## config.mk

```make
export PLATFORM = asap7
export DESIGN_NAME = lfsr_tick_sched
export DESIGN_NICKNAME = d
export VERILOG_FILES = /design/src/rtl/lfsr_tick_sched.sv
export SDC_FILE = /design/constraint.sdc
export NUM_CORES = 1
export LEC_CHECK = 0
export ABC_AREA = 0
export BUFFER_PORTS_ARGS = -buffer_cell BUFx2_ASAP7_75t_R
export CORE_UTILIZATION = 35
export CORNER = TC
export CTS_CLUSTER_DIAMETER = 8
export CTS_CLUSTER_SIZE = 14
export DETAILED_ROUTE_END_ITERATION = 10
export PLACE_DENSITY = 0.53
export RECOVER_POWER = 50
export SYNTH_ARGS = -nofsm -noshare
export SYNTH_HDL_FRONTEND = slang
export SYNTH_SLANG_ARGS = --single-unit
```

## constraint.sdc

```tcl
# times in ps, capacitances in fF
create_clock -name clk -period 440 [get_ports clk]
set_input_delay 66 -clock clk [delete_from_list [all_inputs] [get_ports clk]]
set_output_delay 66 -clock clk [all_outputs]
set_load 2 [all_outputs]
```

## src/rtl/lfsr_tick_sched.sv

```systemverilog
// Programmable event scheduler: a 7-bit maximal-length LFSR advanced on prescaled enable ticks,
// pulsing evt each time the sequence reaches a programmed terminal pattern.
module lfsr_tick_sched #(
  parameter int unsigned PRE_W = 8
) (
  input  logic             clk,
  input  logic             rst_n,
  input  logic             en,
  input  logic             cmd_valid,
  output logic             cmd_ready,
  input  logic [6:0]       cmd_term,
  input  logic [PRE_W-1:0] cmd_pre,
  input  logic             cmd_periodic,
  input  logic             stop,
  output logic             busy,
  output logic             evt,
  output logic             err,
  output logic [6:0]       lfsr
);

  localparam logic [6:0] Seed = 7'b0000001;

  typedef enum logic [0:0] {StIdle, StRun} state_e;

  state_e           state_q, state_d;
  logic [6:0]       lfsr_q, lfsr_d;
  logic [6:0]       lfsr_step;
  logic [PRE_W-1:0] pre_cnt_q, pre_cnt_d;
  logic [PRE_W-1:0] pre_q, pre_d;
  logic [6:0]       term_q, term_d;
  logic             periodic_q, periodic_d;
  logic             evt_q, evt_d;
  logic             err_q, err_d;

  // x^7 + x^6 + 1: period 127, all-zero state unreachable from the seed
  assign lfsr_step = {lfsr_q[5:0], lfsr_q[6] ^ lfsr_q[5]};

  always_comb begin
    state_d    = state_q;
    lfsr_d     = lfsr_q;
    pre_cnt_d  = pre_cnt_q;
    pre_d      = pre_q;
    term_d     = term_q;
    periodic_d = periodic_q;
    evt_d      = 1'b0;
    err_d      = err_q;

    unique case (state_q)
      StIdle: begin
        if (cmd_valid) begin
          term_d     = cmd_term;
          pre_d      = cmd_pre;
          periodic_d = cmd_periodic;
          if (cmd_term == 7'd0) begin
            err_d = 1'b1;
          end else begin
            err_d     = 1'b0;
            lfsr_d    = Seed;
            pre_cnt_d = cmd_pre;
            state_d   = StRun;
          end
        end
      end
      StRun: begin
        // stop takes priority over a coincident match, suppressing its event
        if (stop) begin
          state_d = StIdle;
        end else if (en) begin
          if (pre_cnt_q != '0) begin
            pre_cnt_d = pre_cnt_q - PRE_W'(1);
          end else begin
            pre_cnt_d = pre_q;
            if (lfsr_step == term_q) begin
              lfsr_d = Seed;
              evt_d  = 1'b1;
              if (!periodic_q) state_d = StIdle;
            end else begin
              lfsr_d = lfsr_step;
            end
          end
        end
      end
      default: state_d = StIdle;
    endcase
  end

  always_ff @(posedge clk or negedge rst_n) begin
    if (!rst_n) begin
      state_q    <= StIdle;
      lfsr_q     <= Seed;
      pre_cnt_q  <= '0;
      pre_q      <= '0;
      term_q     <= '0;
      periodic_q <= 1'b0;
      evt_q      <= 1'b0;
      err_q      <= 1'b0;
    end else begin
      state_q    <= state_d;
      lfsr_q     <= lfsr_d;
      pre_cnt_q  <= pre_cnt_d;
      pre_q      <= pre_d;
      term_q     <= term_d;
      periodic_q <= periodic_d;
      evt_q      <= evt_d;
      err_q      <= err_d;
    end
  end

  assign cmd_ready = (state_q == StIdle);
  assign busy      = (state_q == StRun);
  assign evt       = evt_q;
  assign err       = err_q;
  assign lfsr      = lfsr_q;

endmodule

```

==> results by group, run 1 <==
Outcome
  – Status: completed

Setup path
  – CP required: 476 ps
  – Worst Path Max Fanout: 21
  – Class of the most critical setup path: reg -> reg
  – Reg-to-Reg End: lfsr[0]$_DFFE_PN1P_
  – Buf/Inv on CP: 1
  – Crit-path leading delay family: simple AND/OR/NAND/NOR gates
  – Critical-path cell list: BUFx6f -> NOR2x1 -> AO21x1 -> AND3x1 -> OA22x2
  – R2r setup slk: 119 ps
  – Slowest CP cell: AND3x1
  – R2R depth: 5
  – R2R Path Start: busy$_DFF_PN0_
  – Crit end category: register
  – CP Data Arrival Time: 357 ps
  – Crit start category: register
  – Critical Path Source: busy$_DFF_PN0_
  – Worst path max stage delay: 75 ps

STA
  – Setup TNS: 0 ps
  – F_max: 3120 MHz
  – Tcrit/Tclk final: 0.730
  – Worst-Margin Slew: 175 ps
  – Final setup viols: 0
  – Final Critical Period: 321 ps
  – Hold Vio Cnt, Final: 0
  – RSZ-0062 raised after global routing: no
  – Slew Limit Fails: 0
  – Clock skew: 4.85 ps
  – Relative slew slack: 0.452

Final layout
  – Share of cells above drive strength 1: 0.301
  – Final core occ: 0.438
  – Layout area overhead: 20.5%
  – Diode count: 0
  – Fin nets: 269
  – Filler cells: 462

Power
  – PwrDens: 14100 nW/µm²
  – Leak Pwr: 20.5 nW
  – Worst VDD drop: 2250 µV

Floorplan
  – Die area: 120 µm²
  – Initial core utilization: 0.363
  – IO Pins: 32
  – Core Rows: 32
  – Die W: 10.9 µm
  – Die H: 10.9 µm
  – Core Region: 77.0 µm²

Clock network
  – Hold_buf cts: 0
  – Worst-path clk slew: 33 ps
  – CTS Buf Count: 5
  – Number of clock sinks: 34
  – CTS H-tree lvls: 2
  – CTS tree: done
  – Post_cts resized: 0
  – Post-CTS setup buffers: 0
  – Root buffer cell: BUFx2
  – Max Root-Sink Buffers: 2
  – Worst-skew pair later-pin latency: 52 ps

Global route
  – Largest net degree at the start of global routing: 35
  – First-pass GRT wire length: 881 µm
  – All-Layer GR Usage: 0.0578
  – Vias in the first global route: 1762
  – Gr ovfl total: 0

Drt
  – Via/cell ratio: 6.38
  – Drt drc: 0
  – Via Count: 1998
  – Pre-Repair DR Iteration Count: 4
  – Iter 0 DRT Violations: 50
  – Post-detailed-route wirelength per cell: 1.79 µm
  – Final WL: 559 µm
  – Post-route ant nets: 0

Place
  – Gpl congestion: 0.519
  – Post-DP HPWL: 397 µm
  – IO buf count: 31

Hold path
  – Hold EP: periodic_q$_DFFE_PN0P_
  – WHS Path Cells: 2
  – Min-delay worst type: in -> reg
  – Hold wc startpoint: cmd_periodic

Flow run
  – Max capacitance violation total: 0

Synthesis
  – #FFs+latches synth: 34
  – Main synth FF type: DFFASRHQNx1
  – Syn avg cell area: 0.151 µm²
  – Post-synthesis cell area: 28.0 µm²
  – Top post-synthesis cells by count: 34 x DFFASRHQNx1, 20 x INVx1, 13 x AO21x1, 13 x NAND2x1
  – Top cells by area, synth: DFFASRHQNx1 46%, XNOR2x2 4.6%, OAI22x1 4.2%
  – Synth warn: 1
  – Top cell type's share of synthesized area: 0.461
  – Synth async-reset ratio: 1.00
  – Most numerous cell in the Yosys netlist: DFFASRHQNx1
  – Largest area contributor in the netlist: DFFASRHQNx1
  – Synth Instances: 185
  – Post-synth cell types: 29
  – Register area share after synthesis: 0.461
[worst max path at each step]
stage / to / slack, ps / cells after the start
floorplan: pre_cnt_q[0]$_DFFE_PN0P_ / 176 / 6
global placement: pre_cnt_q[7]$_DFFE_PN0P_ / 109 / 5
detailed placement: pre_cnt_q[7]$_DFFE_PN0P_ / 104 / 5
CTS: pre_cnt_q[7]$_DFFE_PN0P_ / 119 / 5
global route: pre_cnt_q[7]$_DFFE_PN0P_ / 110 / 5
finish: lfsr[0]$_DFFE_PN1P_ / 119 / 5
[layer usage]
metal | vias up | global-route usage | wire, µm
M1 | 745 | - | -
M2 | 1140 | 0.145 | 245
M3 | 91 | 0.100 | 252
M4 | 22 | 0.0189 | 38
M5 | 0 | 0.0214 | 22
M6 | 0 | 0 | 0
M7 | - | 0 | 0
[cells in the final DEF (no fill, tap or decap), types with 8 or more instances in the layout]
cell,netlist,routed
OR4x1,8,8
INVx1,20,20
AO21x1,13,13
OAI22x1,8,8
NAND2x1,13,13
NOR2x1,10,10
XNOR2x2,8,8
AND3x1,10,10
OA21x2,10,10
DFFASRHQNx1,34,34
BUFx2,4,37
TIEHIx1,1,34
[per-stage QoR]
step | total power, W | instances | setup slack [ps] | hold WS [ps] | cell area (µm²)
floorplan | 0.000382 | 218 | 176 | 39.3 | 29.4
global placement | 0.000416 | 305 | 109 | 58.7 | 32.9
detailed placement | 0.000417 | 305 | 104 | 59.5 | 32.9
CTS | 0.000477 | 313 | 119 | 27.7 | 33.7
global route | 0.000494 | 313 | 110 | 24.0 | 33.7
finish | 0.000475 | 313 | 119 | 28.9 | 33.7
[where the power goes]
part	leakage, nW	internal, W	total, W	switching (W)
registers	5.86	0.000144	0.000191	0.0000470
logic	13.7	0.000116	0.000222	0.000106
clock network	0.955	0.0000308	0.0000618	0.0000309
total	20.5	0.000291	0.000475	0.000184
[layout make-up]
cell class,count,area [µm²],area share
Timing Repair Buffer,33,2.49,0.0740
Clock buffer,8,0.816,0.0242
Tap cell,64,1.87,0.0554
Multi-Input combinational cell,120,13.3,0.394
Inverter,20,0.875,0.0260
Sequential cell,34,12.9,0.382
Tie cell,34,1.49,0.0441
[sequential cells by signal, summed over array words and instances (netlist names)]
signal,cells
err,1
periodic_q,1
lfsr,7
evt,1
pre_q,8
pre_cnt_q,8
busy,1
term_q,7
[logic make-up after synthesis]
family / count (synthesis) / share of synthesized area
xor+xnor: 11 / 0.0631
simple gates: 58 / 0.203
other cells: 1 / 0.00156
compound gates: 51 / 0.209
buf+inv: 30 / 0.0626
flops: 34 / 0.461
Note: power is estimated with default switching activity, not from simulation.
==> run 2, diff against run 1 <==
PLACE_DENSITY = 0.55   (was 0.53)
clock period = 260 ps   (was 440 ps; I/O delays follow)
==> run 2 against run 1 <==
Via count increased by 1.5%. Clock skew increased by 0.24 ps. Clock power increased by 23%. Register-to-register slack got worse by 110 ps. Combinational power increased by 110%. Cell count increased by 7.7%. Worst hold slack got worse by 25 ps. Routed wire length increased by 2.3%. Fmax increased by 26%. Clock-buffer cell count decreased by 1. Global-route usage increased by 0.31 points. Cell area increased by 6.1%. Critical path type unchanged.
==> results by group, run 2 (synthesis results as in run 1) <==
Clock network
  – CTS tree: done
  – CTS Buf Count: 5 (unchanged)
  – Worst-path clk slew: 32 ps (about the same)
  – Worst-skew pair later-pin latency: 51 ps (about the same)
  – CTS H-tree lvls: 2 (unchanged)
  – Root buffer cell: BUFx2
  – Max Root-Sink Buffers: 2 (unchanged)
  – Post_cts resized: 0 (unchanged)
  – Number of clock sinks: 34 (unchanged)

Final layout
  – Share of cells above drive strength 1: 0.363 (+0.0614)
  – Diode count: 0 (unchanged)
  – Most frequent cells in the layout: 39 x BUFx2, 34 x DFFASRHQNx1, 34 x TIEHIx1
  – Most common cell after layout, fill and taps aside: BUFx2
  – Final core occ: 0.464 (+0.0265)
  – Top Registers: pre_cnt_q x8, pre_q x8
  – Final Instance Area: 35.8 µm² (+6.1%)
  – Filler cells: 437 (-5.4%)
  – Fin nets: 294 (+9.3%)
  – Layout area overhead: 27.8%

Place
  – IO buf count: 31 (unchanged)
  – Post-DP HPWL: 424 µm (+6.7%)
  – Gpl congestion: 0.546 (+5.1%)
  – Placed cell area: 35.0 µm² (+6.4%)

Setup path
  – Slowest CP cell: DFFASRHQNx1
  – Critical Path Source: lfsr[5]$_DFFE_PN0P_
  – R2R Path Start: lfsr[5]$_DFFE_PN0P_
  – CP required: 296 ps (-180 ps)
  – Crit start category: register
  – R2r setup slk: 6 ps (-113 ps)
  – R2R depth: 4 (-1)
  – Reg-to-Reg End: evt$_DFF_PN0_
  – CP Data Arrival Time: 290 ps (-67 ps)
  – Crit end category: register
  – Class of the most critical setup path: reg -> reg
  – Worst Path Max Fanout: 6 (-71%)
  – Critical-path cell list: XOR2x2 -> XOR2x2 -> AND3x1 -> AND3x1
  – Worst path max stage delay: 80 ps (+5 ps)

Hold path
  – WHS Path Cells: 2 (unchanged)
  – Hold wc startpoint: cmd_pre[7]
  – Min-delay worst type: in -> reg
  – Hold EP: pre_q[7]$_DFFE_PN0P_

Drt
  – Final WL: 572 µm (+2.3%)
  – Via Count: 2027 (+1.5%)
  – Drt drc: 0 (unchanged)
  – Via/cell ratio: 6.01 (-5.8%)
  – M2 Wirelength: 253 µm (+3.3%)
  – M3 WL: 259 µm (+2.8%)
  – Post-detailed-route wirelength per cell: 1.70 µm (-5.0%)
  – Iter 0 DRT Violations: 50 (unchanged)
  – Pre-Repair DR Iteration Count: 3 (-1)
  – Post-route ant nets: 0 (unchanged)
  – Length of routed M4 wiring: 37 µm (-2.6%)

STA
  – Setup TNS: 0 ps (unchanged)
  – RSZ-0062 raised after global routing: no
  – Final setup viols: 0 (unchanged)
  – Hold Vio Cnt, Final: 0 (unchanged)
  – Worst-Margin Slew: 157 ps (-17.9 ps)
  – Final hold slack: 4.12 ps (-24.8 ps)
  – Final Critical Period: 254 ps (-66.8 ps)
  – F_max: 3930 MHz (+26%)
  – Slew Limit Fails: 0 (unchanged)
  – Relative slew slack: 0.508 (+0.0560)
  – Clock skew: 5.09 ps (+0.244 ps)
  – Tcrit/Tclk final: 0.978 (+0.248)

Floorplan
  – Core Rows: 32 (unchanged)
  – Initial core utilization: 0.363 (unchanged)
  – Core Region: 77.0 µm² (unchanged)
  – IO Pins: 32 (unchanged)
  – Die area: 120 µm² (unchanged)
  – Die W: 10.9 µm (unchanged)
  – Die H: 10.9 µm (unchanged)

Global route
  – Largest net degree at the start of global routing: 35 (unchanged)
  – Gr ovfl total: 0 (unchanged)
  – All-Layer GR Usage: 0.0609 (+0.00314)
  – Vias in the first global route: 1945 (+10%)
  – First-pass GRT wire length: 933 µm (+5.9%)

Power
  – Worst VDD drop: 4180 µV (+86%)
  – PwrDens: 23300 nW/µm² (+66%)
  – Overall Power: 0.000834 W (+76%)
  – Leak Pwr: 23.9 nW (+17%)

Flow run
  – Max capacitance violation total: 0 (unchanged)

Outcome
  – Status: completed
## run 2: cell types whose count changed in the layout (fill, tap and decap cells not counted)
cell	before	now
BUFx8	1	0
BUFx3	1	22
BUFx6f	1	4
BUFx10	1	0
BUFx2	37	39
## run 2: repair_timing
item | in CTS | in global routing
endpoints found under the hold margin | 0 | 1
hold buffers | 0 | 1
setup buffers | 2 | 0
setup endpoints to repair | 1 | 0
## run 2: how the worst max path moves through the flow
stage                                    end  cells after the start  slack (ps)
global placement         lfsr[2]$_DFFE_PN0P_                      7           3
global route                   evt$_DFF_PN0_                      4           1
floorplan           pre_cnt_q[0]$_DFFE_PN0P_                      6        0.02
detailed placement       lfsr[2]$_DFFE_PN0P_                      7           2
finish                         evt$_DFF_PN0_                      4           6
CTS                            evt$_DFF_PN0_                      4           8
## run 2: per-layer routing
layer,part of all wire,global-route usage,vias to the layer above
M3,0.45,0.111,90
M4,0.065,0.0169,20
M5,0.038,0.0235,0
M7,0,0,-
M6,0,0,0
M2,0.44,0.148,1123
M1,-,-,794
## run 2: layout make-up
cell class / instances / area (µm²) / area share
clock buffers: 7 / 0.510 / 0.0143
inverters: 20 / 0.875 / 0.0245
multi-input cells: 120 / 13.3 / 0.372
flip-flops and latches: 34 / 12.9 / 0.361
well taps: 64 / 1.87 / 0.0522
tie cells: 34 / 1.49 / 0.0416
repair buffers: 58 / 4.84 / 0.135
## run 2: power breakdown
part	switching [W]	internal, W	total, W
Clock	0.0000489	0.0000272	0.0000761
Combinational	0.000212	0.000244	0.000456
Sequential	0.0000586	0.000243	0.000302
Total	0.000320	0.000514	0.000834
## run 2: critical path, delay by kind of cell (launching register included)
kind          cells  cell delay (ps)
simple gates      2               82
xor+xnor          2               76
flops             1               80
## run 2: through the flow
stage	std cells	worst slack [ps]
global route	337	0.952
finish	337	5.80
CTS	336	7.70
floorplan	218	0.0163
detailed placement	327	1.68
global placement	327	3.27
==> run 3, diff against run 2 <==
PLACE_DENSITY = 0.53   (was 0.55)
clock period = 255 ps   (was 260 ps; I/O delays follow)
==> run 3 against run 2 <==
Critical path depth is 2 higher. Critical endpoint is now pre_cnt_q[7]$_DFFE_PN0P_. Critical path type unchanged. Clock skew fell by 1.2 ps. Via count is 2.7% higher. Cell count increased by 1.5%. Largest cell class unchanged. Cell area is 1.7% higher. Combinational power grew 6.1%.
==> results by group, run 3 (synthesis results as in run 1) <==
Clock network
  – CTS tree: done
  – Max Root-Sink Buffers: 2 (unchanged)
  – CTS H-tree lvls: 2 (unchanged)
  – Number of clock sinks: 34 (unchanged)
  – CTS Buf Count: 5 (unchanged)
  – Worst-skew pair later-pin latency: 51 ps (about the same)
  – Root buffer cell: BUFx2
  – Worst-path clk slew: 30 ps (-2 ps)

Setup path
  – CP Data Arrival Time: 281 ps (-9 ps)
  – Class of the most critical setup path: reg -> reg
  – Crit end category: register
  – CP required: 289 ps (-7 ps)
  – R2R depth: 6 (+2)
  – Worst path max stage delay: 75 ps (-5 ps)
  – Crit start category: register
  – Worst Path Max Fanout: 11 (+5)
  – Critical-path cell list: BUFx3 -> BUFx3 -> AO21x1 -> AND3x1 -> BUFx6f -> AO32x1
  – Slowest CP cell: DFFASRHQNx1
  – Most used cell, CP: BUFx3

STA
  – Final Critical Period: 247 ps (-7.15 ps)
  – Tcrit/Tclk final: 0.969 (-0.00885)
  – Final hold slack: 4.71 ps (+0.594 ps)
  – Final setup viols: 0 (unchanged)
  – F_max: 4050 MHz (+2.9%)
  – Slew Limit Fails: 0 (unchanged)
  – Clock skew: 3.86 ps (-1.23 ps)
  – Post-route setup slack: 7.94 ps (+2.15 ps)
  – Relative slew slack: 0.511 (+0.00233)
  – Hold Vio Cnt, Final: 0 (unchanged)
  – Worst-Margin Slew: 157 ps (-0.746 ps)
  – RSZ-0062 raised after global routing: no

Outcome
  – Status: completed

Floorplan
  – Die H: 10.9 µm (unchanged)
  – IO Pins: 32 (unchanged)
  – Core Rows: 32 (unchanged)
  – Die W: 10.9 µm (unchanged)
  – Core Region: 77.0 µm² (unchanged)
  – Die area: 120 µm² (unchanged)
  – Initial core utilization: 0.363 (unchanged)

Final layout
  – Filler cells: 438 (+0.23%)
  – Layout area overhead: 30.0%
  – Final core occ: 0.472 (+0.00777)
  – Most common cell after layout, fill and taps aside: BUFx2
  – Share of cells above drive strength 1: 0.392 (+0.0294)
  – Fin nets: 299 (+1.7%)
  – Diode count: 0 (unchanged)
  – Most frequent cells in the layout: 40 x BUFx2, 34 x DFFASRHQNx1, 34 x TIEHIx1
  – Final Instance Area: 36.3 µm² (+1.7%)
  – Top Registers: pre_cnt_q x8, pre_q x8

Hold path
  – Min-delay worst type: in -> reg
  – WHS Path Cells: 2 (unchanged)

Power
  – PwrDens: 23900 nW/µm² (+2.5%)
  – Leak Pwr: 24.9 nW (+3.9%)
  – Worst VDD drop: 4610 µV (+10%)

Global route
  – Largest net degree at the start of global routing: 35 (unchanged)
  – First-pass GRT wire length: 948 µm (+1.6%)
  – All-Layer GR Usage: 0.0621 (+0.00114)
  – Vias in the first global route: 1884 (-3.1%)
  – Gr ovfl total: 0 (unchanged)

Flow run
  – Max capacitance violation total: 0 (unchanged)

Place
  – Gpl congestion: 0.549 (+0.59%)
  – Post-DP HPWL: 421 µm (-0.68%)
  – Placed cell area: 35.1 µm² (+0.29%)
  – Pre-CTS WS: -3.75 ps (-5.42 ps)
  – IO buf count: 31 (unchanged)

Drt
  – Post-detailed-route wirelength per cell: 1.72 µm (+1.1%)
  – Final WL: 587 µm (+2.6%)
  – Pre-Repair DR Iteration Count: 3 (unchanged)
  – Via/cell ratio: 6.08 (+1.2%)
  – Iter 0 DRT Violations: 60 (+20%)
  – Post-route ant nets: 0 (unchanged)
  – Via Count: 2081 (+2.7%)
  – Drt drc: 0 (unchanged)
-- run 3: final cells by class --
| type | count | area (µm²) | area share |
|---|---|---|---|
| Clock buffer | 7 | 0.510 | 0.0140 |
| Inverter | 20 | 0.875 | 0.0241 |
| Multi-Input combinational cell | 120 | 13.4 | 0.369 |
| Sequential cell | 34 | 12.9 | 0.355 |
| Tap cell | 64 | 1.87 | 0.0513 |
| Tie cell | 34 | 1.49 | 0.0409 |
| Timing Repair Buffer | 63 | 5.32 | 0.146 |
-- run 3: report_power, final --
group / internal (W) / leakage [nW] / switching (W) / total [W]
sequential: 0.000248 / 5.86 / 0.0000592 / 0.000307
combinational: 0.000261 / 18.5 / 0.000223 / 0.000484
clock: 0.0000277 / 0.477 / 0.0000496 / 0.0000774
-- run 3: worst paths after layout --
kind                                       from                        to  slack (ps)
worst max-delay path             busy$_DFF_PN0_  pre_cnt_q[7]$_DFFE_PN0P_           8
worst min-delay path                 cmd_pre[7]      pre_q[7]$_DFFE_PN0P_           5
worst max register to register   busy$_DFF_PN0_  pre_cnt_q[7]$_DFFE_PN0P_           8
worst min register to register  err$_DFFE_PN0P_           err$_DFFE_PN0P_          57
max in group asynchronous                 rst_n       lfsr[0]$_DFFE_PN1P_         172
min in group asynchronous                 rst_n     term_q[3]$_DFFE_PN0P_          12
-- run 3: what timing repair did --
action                                  4_1_cts  5_1_grt
hold buffers                                  0        1
setup buffers                                 2        3
endpoints found under the hold margin         0        1
gates cloned                                  0        1
pin swaps                                     0        1
endpoints found under the setup margin        1        7
resized for setup                             0        6
-- run 3: critical path: cells and delay by family, from the launching register on --
kind                   cells  cell delay [ps]
AO/OA/AOI/OAI              2               48
buffers and inverters      3               79
AND/OR/NAND/NOR            1               27
flip-flops                 1               75
-- run 3: metal layers --
metal	wire length [µm]	GRT usage	vias to the layer above
M4	33	0.0206	20
M1	-	-	804
M7	0	0	-
M2	280	0.159	1174
M6	0	0	0
M3	255	0.106	83
M5	18	0.0204	0
-- run 3: metrics by stage --
step | TNS (ps) | power (W) | instances
3_3_place_gp | -0.101 | 0.000774 | 328
3_5_place_dp | -12.2 | 0.000775 | 328
5_1_grt | 0 | 0.000903 | 342
6_report | 0 | 0.000869 | 342
4_1_cts | 0 | 0.000857 | 337
2_1_floorplan | 0 | 0.000664 | 218
